[src/rtl/rifl_err_pkg.sv]
// Shared types and helpers for the RIFL error-apply stage.
package rifl_err_pkg;

    typedef enum logic [1:0] {
        MODE_OFF   = 2'b00,
        MODE_CONT  = 2'b01,
        MODE_BURST = 2'b10
    } mode_e;

    typedef enum logic [1:0] {
        ST_IDLE,
        ST_CONT,
        ST_BURST
    } state_e;

    localparam int unsigned SAT_MAX_W = 64;

    // Saturating add of two counters that are 'width' bits wide (width <= 64).
    // 'a' is assumed already within range; the result clamps at 2**width-1.
    function automatic logic [SAT_MAX_W-1:0] sat_add(
        input logic [SAT_MAX_W-1:0] a,
        input logic [SAT_MAX_W-1:0] b,
        input int unsigned          width
    );
        logic [SAT_MAX_W:0] sum;
        logic [SAT_MAX_W:0] lim;
        sum = {1'b0, a} + {1'b0, b};
        if (width >= SAT_MAX_W)
            lim = {1'b0, {SAT_MAX_W{1'b1}}};
        else
            lim = (65'd1 << width) - 65'd1;
        if (sum > lim)
            return lim[SAT_MAX_W-1:0];
        return sum[SAT_MAX_W-1:0];
    endfunction

endpackage

[src/rtl/rifl_popcnt.sv]
// Combinational population count of a DWIDTH-bit vector.
module rifl_popcnt #(
    parameter int unsigned DWIDTH = 64,
    parameter int unsigned CW     = $clog2(DWIDTH + 1)
) (
    input  logic [DWIDTH-1:0] din,
    output logic [CW-1:0]     cnt
);

    // Ripple sum of all set bits.
    always_comb begin
        cnt = '0;
        for (int i = 0; i < int'(DWIDTH); i++)
            cnt = cnt + CW'(din[i]);
    end

endmodule

[src/rtl/rifl_err_apply.sv]
// RIFL error apply: XORs the injector's error vector into accepted AXI-Stream
// beats under an off / continuous / burst gate and counts corrupted beats.
// Optional feature macro: RIFL_ERR_STATS_EN enables the flipped-bit counter
// inj_bits; without it the port is tied to zero.
module rifl_err_apply
    import rifl_err_pkg::*;
#(
    parameter int unsigned DWIDTH    = 64,
    parameter int unsigned CNT_WIDTH = 32,
    parameter int unsigned BLEN_W    = 16
) (
    input  logic                 clk,
    input  logic                 rst,
    input  logic [DWIDTH-1:0]    s_axis_tdata,
    input  logic                 s_axis_tvalid,
    output logic                 s_axis_tready,
    output logic [DWIDTH-1:0]    m_axis_tdata,
    output logic                 m_axis_tvalid,
    input  logic                 m_axis_tready,
    input  logic [DWIDTH-1:0]    err_vec,
    input  logic [1:0]           mode,
    input  logic                 start,
    input  logic [BLEN_W-1:0]    burst_len,
    input  logic                 clear_cnt,
    output logic                 busy,
    output logic [CNT_WIDTH-1:0] inj_beats,
    output logic [CNT_WIDTH-1:0] inj_bits
);

    state_e              state_q, state_d;
    logic [BLEN_W-1:0]   rem_q, rem_d;
    mode_e               mode_v;
    logic                accept;
    logic                inj_en;
    logic [DWIDTH-1:0]   mask;

    assign mode_v        = mode_e'(mode);
    assign s_axis_tready = !m_axis_tvalid || m_axis_tready;
    assign accept        = s_axis_tvalid && s_axis_tready;
    assign inj_en        = (state_q == ST_CONT) || (state_q == ST_BURST);
    assign mask          = err_vec & {DWIDTH{inj_en}};

    // Gate state and remaining-burst register.
    always_ff @(posedge clk) begin
        if (rst) begin
            state_q <= ST_IDLE;
            rem_q   <= '0;
            busy    <= 1'b0;
        end else begin
            state_q <= state_d;
            rem_q   <= rem_d;
            busy    <= (state_d != ST_IDLE);
        end
    end

    // Next-state: mode selects the gate; a burst ends on its last beat or on abort.
    always_comb begin
        state_d = state_q;
        rem_d   = rem_q;
        case (state_q)
            ST_IDLE: begin
                if (mode_v == MODE_CONT) begin
                    state_d = ST_CONT;
                end else if (mode_v == MODE_BURST && start && burst_len != '0) begin
                    state_d = ST_BURST;
                    rem_d   = burst_len;
                end
            end
            ST_CONT: begin
                if (mode_v != MODE_CONT)
                    state_d = ST_IDLE;
            end
            ST_BURST: begin
                if (mode_v != MODE_BURST) begin
                    state_d = ST_IDLE;
                    rem_d   = '0;
                end else if (accept) begin
                    rem_d = rem_q - BLEN_W'(1);
                    if (rem_q == BLEN_W'(1))
                        state_d = ST_IDLE;
                end
            end
            default: begin
                state_d = ST_IDLE;
                rem_d   = '0;
            end
        endcase
    end

    // Single output register; holds its beat while the sink stalls.
    always_ff @(posedge clk) begin
        if (rst) begin
            m_axis_tvalid <= 1'b0;
            m_axis_tdata  <= '0;
        end else if (s_axis_tready) begin
            m_axis_tvalid <= s_axis_tvalid;
            if (accept)
                m_axis_tdata <= s_axis_tdata ^ mask;
        end
    end

    // Corrupted-beat counter; clear wins over increment.
    always_ff @(posedge clk) begin
        if (rst || clear_cnt)
            inj_beats <= '0;
        else if (accept && inj_en && (|err_vec))
            inj_beats <= CNT_WIDTH'(sat_add(64'(inj_beats), 64'd1, CNT_WIDTH));
    end

`ifdef RIFL_ERR_STATS_EN
    localparam int unsigned PCW = $clog2(DWIDTH + 1);
    logic [PCW-1:0] pop_cnt;

    rifl_popcnt #(
        .DWIDTH (DWIDTH),
        .CW     (PCW)
    ) u_popcnt (
        .din (mask),
        .cnt (pop_cnt)
    );

    // Flipped-bit counter; clear wins over accumulation.
    always_ff @(posedge clk) begin
        if (rst || clear_cnt)
            inj_bits <= '0;
        else if (accept && inj_en)
            inj_bits <= CNT_WIDTH'(sat_add(64'(inj_bits), 64'(pop_cnt), CNT_WIDTH));
    end
`else
    assign inj_bits = '0;
`endif

endmodule

[config.mk]
export PLATFORM = ihp-sg13g2
export DESIGN_NAME = rifl_err_apply
export DESIGN_NICKNAME = d
export VERILOG_FILES = /design/src/rtl/rifl_err_pkg.sv /design/src/rtl/rifl_popcnt.sv /design/src/rtl/rifl_err_apply.sv
export SDC_FILE = /design/constraint.sdc
export NUM_CORES = 1
export LEC_CHECK = 0
export ABC_AREA = 1
export BUFFER_PORTS_ARGS = -buffer_cell sg13g2_buf_4
export CORE_MARGIN = 20
export CORE_UTILIZATION = 45
export DETAILED_ROUTE_END_ITERATION = 8
export GPL_TIMING_DRIVEN = 0
export HOLD_SLACK_MARGIN = 0.08
export PLACE_DENSITY = 0.73
export SLEW_MARGIN = 40
export SYNTH_ARGS = -nofsm -noshare
export SYNTH_HDL_FRONTEND = slang
export SYNTH_SLANG_ARGS = --single-unit
export TNS_END_PERCENT = 100
[constraint.sdc]
create_clock -name clk -period 3.22 [get_ports clk]
set_clock_uncertainty 0.05 [all_clocks]
set_input_delay 0.322 -clock clk [delete_from_list [all_inputs] [get_ports clk]]
set_output_delay 0.322 -clock clk [all_outputs]
set_load 0.03 [all_outputs]
### Word level (Yosys, flattened, before mapping)

Cells that the tools add are included.

* bits in registers: 116
* latch bits: 0
* bits in writable memories: 0
* memory bits (read-only): 0
* input bits: 152
* output and inout bits: 131
* logic and storage cells: 54
* memories kept: 0

* $add $sub $neg: 2
* $mul: 0
* div/mod/pow operators: 0
* $lt $le $gt $ge: 1
* equality and inequality tests: 10
* shift-type cells: 0
* mux-type cells: 17
* bitwise gates (word level): 3
* reduce and logical (&&, ||, !) cells: 15

Operators by type and width (number)
* $and 64x64->64: 1
* $mux 16: 4
* $mux 32: 2
* $reduce_or 64->1: 1
* $xor 64x64->64: 1
* $pmux 16 s3: 1
* $add 32x1->33 const B: 1
* $gt 33x32->1 const B: 1
* $eq 16x1->1 const B: 1
* $reduce_bool 16->1: 1
* $sub 16x1->16 const B: 1
* $mux 2: 6
* $ne 2x2->1 const B: 3
* $pmux 2 s3: 1
* $logic_and 1x1->1: 5
* $eq 2x1->1 const B: 2
* $eq 2x2->1 const B: 2
* $reduce_and 4->1: 1
* $logic_or 1x1->1: 3
* $mux 1: 3
* $ne 3x2->1 const B: 1
* $logic_not 2->1: 1
* $ne 2x1->1 const B: 1
* $reduce_and 2->1: 1
* 3 further kinds: 3

### Logic depth before layout (Yosys ltp)

Gate-level depths: netlist of the first run.

* depth in word-level cells: 8
* gate-level depth with buffers: 14
* depth with buffers taken out: 13

### Worst setup path before layout of the first run

No wires, ideal clock.

* kind: register to register
* start: register inj_beats[8]
* end: register inj_beats[31]
* library setup time: 0.126 ns
* arrival time: 1.358 ns
* data required time: 3.044 ns
* setup slack: 1.686 ns
* cell stages (with the launch flop): 14
* buffers on the path: 1
* period minus slack after synthesis: 1.534 ns
* path through: dfrbpq_1 > buf_8 > nand2_1 > inv_1 > nand2_1 > nor2_2 > nand3_1 > nor2_2 > inv_2 > nor3_2 > nand3_1 > nor2_2 > nand3_1 > a21oi_1

* word-level cells in the longest chain between the ends: 6

RTL lines
* start, declared: line rifl_err_apply.sv:26 `output logic [CNT_WIDTH-1:0] inj_beats,`
* start signal, assigned: line rifl_err_apply.sv:107 `inj_beats <= CNT_WIDTH'(sat_add(64'(inj_beats), 64'd1, CNT_WIDTH));`
* $add 32x1->33 *: line rifl_err_pkg.sv:27 `sum = {1'b0, a} + {1'b0, b};`
* $gt 33x32->1: line rifl_err_pkg.sv:32 `if (sum > lim)`
* $mux 1: line rifl_err_pkg.sv:32
* $mux 1: line rifl_err_apply.sv:106 `else if (accept && inj_en && (|err_vec))`
* $mux 1: line rifl_err_apply.sv:104 `if (rst || clear_cnt)`
* $mux 32 *: line rifl_err_pkg.sv:34 `return sum[SAT_MAX_W-1:0];`

Every way passes the cells marked *; elsewhere a longest branch is shown, timed or not. The select of a mux whose other input is x is not followed.
A chain may end at the register's enable or synchronous reset.

### Worst setup path in the final report of the first run

* start: input mode[1]
* end: register rem_q[11]

* word-level cells in the longest chain between the ends: 5
* elaborated cells between the ends (all ways): 11
* classes of those cells: eq/ne: 6; mux: 2; reduce/logical: 3

RTL lines
* start, declared: line rifl_err_apply.sv:21 `input logic [1:0] mode,`
* $eq 2x2->1: line rifl_err_apply.sv:64 `end else if (mode_v == MODE_BURST && start && burst_len != '0) begin`
* $logic_and 1x1->1 (2 in a row): line rifl_err_apply.sv:64
* $ne 2x2->1 (no line)
* $reduce_and 4->1 (no line)
* end signal, assigned: line rifl_err_apply.sv:51 `rem_q <= rem_d;`
* end, declared: line rifl_err_apply.sv:31 `logic [BLEN_W-1:0] rem_q, rem_d;`

Several ways; a longest one is shown, not always the timed one.

==> results of run 1 <==
[metrics by stage]
| stage | setup WS (ns) | hold slack, ns | util | total power, mW |
|---|---|---|---|---|
| finish | 1.390 | 0.1138 | 0.7198 | 4.722 |
| global route | 1.250 | 0.09105 | 0.7198 | 4.868 |
| CTS | 1.423 | 0.09811 | 0.7198 | 4.730 |
| detailed placement | 1.154 | 0.2593 | 0.6575 | 2.652 |
| global placement | 1.428 | 0.2562 | 0.6461 | 2.630 |
| floorplan | 1.686 | 0.2306 | - | 2.374 |
[how the worst min path moves through the flow]
stage                  startpoint            end  cells past startpoint
global route        s_axis_tvalid  m_axis_tvalid                      3
global placement       state_q[1]     state_q[0]                      1
floorplan              state_q[1]     state_q[0]                      1
detailed placement     state_q[1]     state_q[0]                      1
finish              s_axis_tvalid  m_axis_tvalid                      3
CTS                 s_axis_tvalid  m_axis_tvalid                      3
[power by group]
group,internal (mW),switching (mW)
Combinational,0.254,0.307
Sequential,2.05,0.0362
Clock,1.48,0.593
[placed cells by master (no fill, tap or decap), types with 16 or more instances in the layout]
| cell type | count |
|---|---|
| buf_8 | 35 |
| xnor2_1 | 21 |
| buf_16 | 16 |
| xor2_1 | 66 |
| a21oi_1 | 112 |
| nand2_1 | 128 |
| buf_4 | 250 |
| nor2_1 | 74 |
| inv_1 | 60 |
| tielo | 32 |
| nand3_1 | 16 |
| o21ai_1 | 92 |
| dfrbpq_1 | 116 |
| buf_1 | 107 |
| tiehi | 116 |
[cell families (layout without fill, tap and decap cells)]
group,Yosys count,in the layout,synth area share
other,2,148,0.001200
XOR/XNOR,87,87,0.1044
buffers and inverters,119,474,0.06718
flip-flops,116,116,0.4696
AO/OA/AOI/OAI,222,222,0.1717
AND/OR/NAND/NOR,277,277,0.1859
[tightest hold or removal path, cell delays in order]
cell,delay (ns)
buf_4,0.06
nand2_2,0.06
a21oi_1,0.06
[what timing repair did]
| item | CTS | global route |
|---|---|---|
| hold buffers | 3 | 0 |
| gates resized for setup | 0 | 0 |
| hold endpoints to repair | 2 | 0 |
| setup endpoints to repair | 0 | 0 |
[layout make-up]
type / instances / area (µm²) / area share
Sequential cell: 116 / 5683 / 0.3038
Multi-Input combinational cell: 586 / 5590 / 0.2989
Timing Repair Buffer: 294 / 3975 / 0.2125
Clock buffer: 49 / 1504 / 0.08042
Tie cell: 148 / 1074 / 0.05743
Buffer: 70 / 544.3 / 0.02910
Inverter: 49 / 268.5 / 0.01436
Clock inverter: 12 / 65.32 / 0.003492
[per-layer routing]
metal | track usage | wire length (µm)
Metal4 | 0 | 845
Metal3 | 0.1740 | 15300
Metal5 | 0 | 0
Metal2 | 0.2787 | 18230
[state kept, by name, summed over array words and instances (netlist names)]
register and cells:
m_axis_tvalid 1, rem_q 16, state_q 2, m_axis_tdata 64
inj_beats 32, busy 1
==> impl_metrics.json, run 1 <==
{
  "status": "complete, but fails checks",
  "violations": "max-fanout violations",
  "synth_most_common_cell": "nand2_1",
  "start_kind": "input port",
  "cts_root_buf": "buf_8",
  "hold_path.class": "in2reg",
  "viasPerCell": 5.125,
  "io_pins": 283,
  "ys_dominant_reg_cell": "dfrbpq_1",
  "worst_pin_slew_ns": 0.3153,
  "syn_inst": 823,
  "yosys-top-cells-count": "nand2_1, dfrbpq_1, a21oi_1",
  "endpoint": "rem_q[11]",
  "wl_per_cell_um": 25.96,
  "post-route-min-period_ns": 1.830,
  "cts_setup_buffers": 0,
  "post-route-period-util": 0.5684,
  "finalMaxSlewViolations": 0,
  "die_width_um": 204.0,
  "wirelength_um": 34380,
  "path_cells": "dlygate4sd3_1 > buf_4 > inv_1 > nor4_2 > a22oi_1 > nand2_1 > buf_1 > inv_1 > buf_1 > buf_1 > o21ai_1 > nor2_1",
  "clkSlewWorstSetupHoldPaths_ns": 0.02,
  "crit_path_start": "mode[1]",
  "grt_antenna_before_repair": 0,
  "clock_latency_ns": 0.37,
  "crit_top_cell": "buf_1",
  "path_buf_inv": 7,
  "vias": 6786,
  "setup_violations": 0,
  "h-tree-depth": 5,
  "core_area_um2": 25990,
  "cts_sinks": 116,
  "synth_cell_types": 33,
  "critPathCaptureType": "flop",
  "grt-ovfl-total": 0,
  "reg2reg_slack_ns": 1.46,
  "final_cells": 1324,
  "rsz0062_at_grt": "false",
  "max_cap_viol_count": 0,
  "worstSetupPathDepth": 12,
  "dp_hpwl_um": 28670,
  "cp_top_family": "buffers and inverters",
  "cts_buffers": 49,
  "drive_gt1_frac": 0.2447,
  "clockBufferDepth": 3,
  "placed_cells": 1260,
  "grt_first_pass_wirelength_um": 51240,
  "rr_endpoint": "inj_beats[15]",
  "timing.slew.headroom": 0.8742,
  "grt_pass1_vias": 7073,
  "grt_max_degree": 17,
  "yosys.area.top_type": "dfrbpq_1",
  "syn-cell-area_um2": 12100,
  "critPathMaxFanout": 8,
  "clock.fmax_mhz": 546.3,
  "place_area_um2": 17090,
  "dr.pass1.iters": 4,
  "drc_errors": 0,
  "max-vdd-ir-drop_mv": 12.07,
  "rows": 42,
  "nets": 1466,
  "initial_core_util": 0.4656,
  "cp_slowest_stage_delay_ns": 0.35,
  "synth_area_leaders": "dfrbpq_1, a21oi_1, xor2_1, nand2_1, o21ai_1",
  "io_buffers": 250,
  "areaGrowthSynthToFinish_pct": 54.58,
  "postRouteAntennaNets": 0,
  "p_leak_nw": 594.1,
  "finish.instance_area_um2": 18700,
  "reg2reg_depth": 12,
  "reg2reg_from": "inj_beats[9]",
  "avgSynthCellArea_um2": 14.70,
  "power-per-cell-area_nw_per_um2": 252.4,
  "synth_top_area_frac": 0.4696,
  "critPathSlowestCell": "dlygate4sd3_1",
  "timing_hold_violations_final": 0,
  "grt.total_usage": 0.1103,
  "drv_fanout": 1,
  "nFillCells": 1277,
  "place_congestion": 0.6306,
  "chipHeight_um": 204.0,
  "ys_seq_area_frac": 0.4696,
  "crit_required_ns": 3.41,
  "n_tap_cell": 0,
  "drt_iter0_drc": 388,
  "antennaDiodeCount": 0,
  "cts_tree": "done",
  "critPathKind": "in2reg",
  "tns_ns": 0,
  "ys.warnings.count": 1,
  "die-area_um2": 41610,
  "ys_ff_latch": 116,
  "cp.arrival_ns": 2.02
}
Note: power is estimated with default switching activity, not from simulation.
==> run 2, diff against run 1 <==
--- a/config.mk
+++ b/config.mk
@@ -5,7 +5,7 @@
 export SDC_FILE = /design/constraint.sdc
 export NUM_CORES = 1
 export LEC_CHECK = 0
-export ABC_AREA = 1
+export ABC_AREA = 0
 export BUFFER_PORTS_ARGS = -buffer_cell sg13g2_buf_4
 export CORE_MARGIN = 20
 export CORE_UTILIZATION = 45
==> constraint.sdc (replaced) <==
create_clock -name clk -period 1.7 [get_ports clk]
set_clock_uncertainty 0.05 [all_clocks]
set_input_delay 0.17 -clock clk [delete_from_list [all_inputs] [get_ports clk]]
set_output_delay 0.17 -clock clk [all_outputs]
set_load 0.03 [all_outputs]
==> run 2 against run 1 <==
Compared with the run above:
- the flow still finishes with violations (max-fanout violations)
- register-to-register slack lost 1.4 ns
- setup slack got worse by 1.3 ns
- non-clock buffer count is 157 higher
- worst hold slack worse by 0.016 ns
- cell count up 11%
- design area increased by 13%
- routed wire length rose by 17%
- highest routed layer is now Metal5
==> impl_metrics.json, run 2 <==
{
  "initial_core_util": 0.4690,
  "power.total_mw": 9.048,
  "ys_seq_area_frac": 0.4636,
  "drc_errors": 0,
  "drt_iter0_drc": 417,
  "final_cells": 1465,
  "final_common_cell": "buf_4",
  "hold_depth": 6,
  "power-per-cell-area_nw_per_um2": 427.3,
  "die_width_um": 205.0,
  "areaGrowthSynthToFinish_pct": 72.75,
  "p_clk_frac": 0.434,
  "critPathMaxFanout": 8,
  "yosys.area.top_type": "dfrbpq_1",
  "avgSynthCellArea_um2": 14.82,
  "finalMaxSlewViolations": 0,
  "post-route-min-period_ns": 1.600,
  "regMostFlops": "m_axis_tdata",
  "cts_tree": "done",
  "clock.fmax_mhz": 625.1,
  "ys.warnings.count": 1,
  "timing.slew.headroom": 0.8517,
  "drive_gt1_frac": 0.2348,
  "path_cells": "buf_8 > xor2_1 > nand3_1 > buf_2 > or2_2 > nor2_2 > buf_2 > buf_4 > nand3_1 > a221oi_1",
  "core_area_um2": 26140,
  "finish.instance_area_um2": 21180,
  "grt-ovfl-total": 0,
  "multi_input_area_um2": 5875,
  "pwr-share-seq": 0.431,
  "max_cap_viol_count": 0,
  "worst_pin_slew_ns": 0.3719,
  "rr_endpoint": "inj_beats[20]",
  "syn_inst": 827,
  "whs_ns": 0.09814,
  "grt_pass1_vias": 8048,
  "vias": 7924,
  "start_kind": "flop",
  "synth_cell_types": 33,
  "wl_per_cell_um": 27.56,
  "nFillCells": 999,
  "fin_ws_ns": 0.1003,
  "cts_root_buf": "buf_8",
  "place_congestion": 0.5839,
  "cp_slowest_stage_delay_ns": 0.18,
  "reg.largest.list": "m_axis_tdata x64, inj_beats x32, rem_q x16",
  "status": "complete, but fails checks",
  "synth_area_leaders": "dfrbpq_1, nor2_1, xor2_1, a21oi_1, buf_1",
  "hold_path.startpoint": "err_vec[8]",
  "ff_latch_area_um2": 5683,
  "max-vdd-ir-drop_mv": 15.97,
  "rows": 42,
  "cts_buffers": 49,
  "grt_antenna_before_repair": 0,
  "critPathCaptureType": "flop",
  "cp.arrival_ns": 1.77,
  "place_area_um2": 17250,
  "antennaDiodeCount": 0,
  "grt.total_usage": 0.1252,
  "p_sw_frac": 0.1968,
  "n_tap_cell": 0,
  "chipHeight_um": 205.0,
  "clkSlewWorstSetupHoldPaths_ns": 0.02,
  "dp_hpwl_um": 29270,
  "synth_top_area_frac": 0.4636,
  "comb_power_share": 0.135,
  "syn-cell-area_um2": 12260,
  "utilization": 0.8101,
  "dr.pass1.iters": 5,
  "crit_required_ns": 1.87,
  "critPathKind": "reg2reg",
  "drv_fanout": 1,
  "critPathSlowestCell": "dfrbpq_1",
  "synth_most_common_cell": "nor2_1",
  "viasPerCell": 5.409,
  "rsz0062_at_grt": "false",
  "violations": "max-fanout violations",
  "timing_hold_violations_final": 0,
  "p_int_mw": 7.266,
  "grt_first_pass_wirelength_um": 59260,
  "die-area_um2": 42040,
  "io_pins": 283,
  "largest_register_ffs": 64,
  "path_buf_inv": 4,
  "grt_max_degree": 17,
  "layout_common_cells": "buf_4, nor2_1, dlygate4sd3_1",
  "placed_cells": 1266,
  "ys_ff_latch": 116,
  "p_sw_mw": 1.781,
  "yosys-top-cells-count": "nor2_1, dfrbpq_1, a21oi_1",
  "reg2reg_slack_ns": 0.10,
  "tns_ns": 0,
  "nets": 1607,
  "wirelength_um": 40380,
  "hold_path.class": "in2reg",
  "cts_sinks": 116,
  "place_ws_ns": -0.6982,
  "postRouteAntennaNets": 0,
  "ys_dominant_reg_cell": "dfrbpq_1",
  "h-tree-depth": 5,
  "post-route-period-util": 0.9410,
  "clockBufferDepth": 3,
  "reg2reg_from": "state_q[1]",
  "setup_violations": 0,
  "io_buffers": 249,
  "p_leak_nw": 519.6,
  "cp_top_family": "simple AND/OR/NAND/NOR gates",
  "min_delay_worst_endpoint": "m_axis_tdata[8]",
  "clock_latency_ns": 0.37,
  "reg2reg_depth": 10
}
[run 2: cell types whose count changed in the layout (fill, tap and decap cells not counted), moves of 12 or more]
cell / delta
dlygate4sd3_1: +124
nor2_1: +72
o21ai_1: -60
nand2_1: -54
inv_1: -30
nor3_1: +17
buf_2: +16
nor4_1: +13
or2_1: +13
buf_1: +12
[run 2: logic make-up after synthesis]
| family | Yosys count | share of synthesized area |
|---|---|---|
| AOI/OAI and AO/OA | 153 | 0.1184 |
| and+or+nand+nor | 370 | 0.2601 |
| xor gates and xnor gates | 78 | 0.09237 |
| buffers and inverters | 108 | 0.06439 |
| DFF | 116 | 0.4636 |
| other | 2 | 0.001184 |
[run 2: power by group through the flow]
stage / logic (mW) / clock network (mW) / registers (mW)
finish: 1.22 / 3.93 / 3.90
global route: 1.30 / 4.10 / 3.91
CTS: 1.16 / 3.94 / 3.90
detailed placement: 0.972 / 0 / 3.92
global placement: 0.938 / 0 / 3.92
floorplan: 0.402 / 0 / 4.01
[run 2: worst register-to-register path: cells and delay by family, from the launching register on]
family          cells  stage delay (ns)
flops               1             0.18
simple gates        4             0.52
buf+inv             4             0.41
xor+xnor            1             0.14
compound gates      1             0.15
[run 2: how the worst max path moves through the flow]
stage | from | endpoint | slack [ns] | cells after the start
floorplan | inj_beats[8] | inj_beats[29] | 0.23 | 7
global placement | err_vec[29] | inj_beats[6] | -0.37 | 9
detailed placement | err_vec[29] | inj_beats[6] | -0.70 | 11
CTS | state_q[1] | inj_beats[6] | 0.0005 | 12
global route | err_vec[29] | inj_beats[6] | 0.02 | 11
finish | state_q[1] | inj_beats[20] | 0.10 | 10
[run 2: what timing repair did]
| item | CTS | global route |
|---|---|---|
| hold buffers | 125 | 2 |
| gates cloned | 0 | 0 |
| setup endpoints to repair | 44 | 65 |
| endpoints found under the hold margin | 82 | 2 |
| resized for setup | 9 | 25 |
| pin swaps | 6 | 6 |
| setup buffers | 6 | 6 |
[run 2: layout make-up]
cell class / instances / area share
Tie cell: 148 / 0.05072
Buffer: 89 / 0.03307
Timing Repair Buffer: 432 / 0.2917
Clock inverter: 12 / 0.003085
Multi-Input combinational cell: 601 / 0.2774
Sequential cell: 116 / 0.2684
Inverter: 18 / 0.004627
Clock buffer: 49 / 0.07103
[run 2: layer usage]
| metal | up-vias | track usage | wire (µm) |
|---|---|---|---|
| Metal2 | 3655 | 0.3230 | 21600 |
| Metal3 | 289 | 0.1866 | 16840 |
| Metal1 | 3978 | - | - |
| Metal5 | - | 0 | 1 |
| Metal4 | 2 | 0.007374 | 1931 |
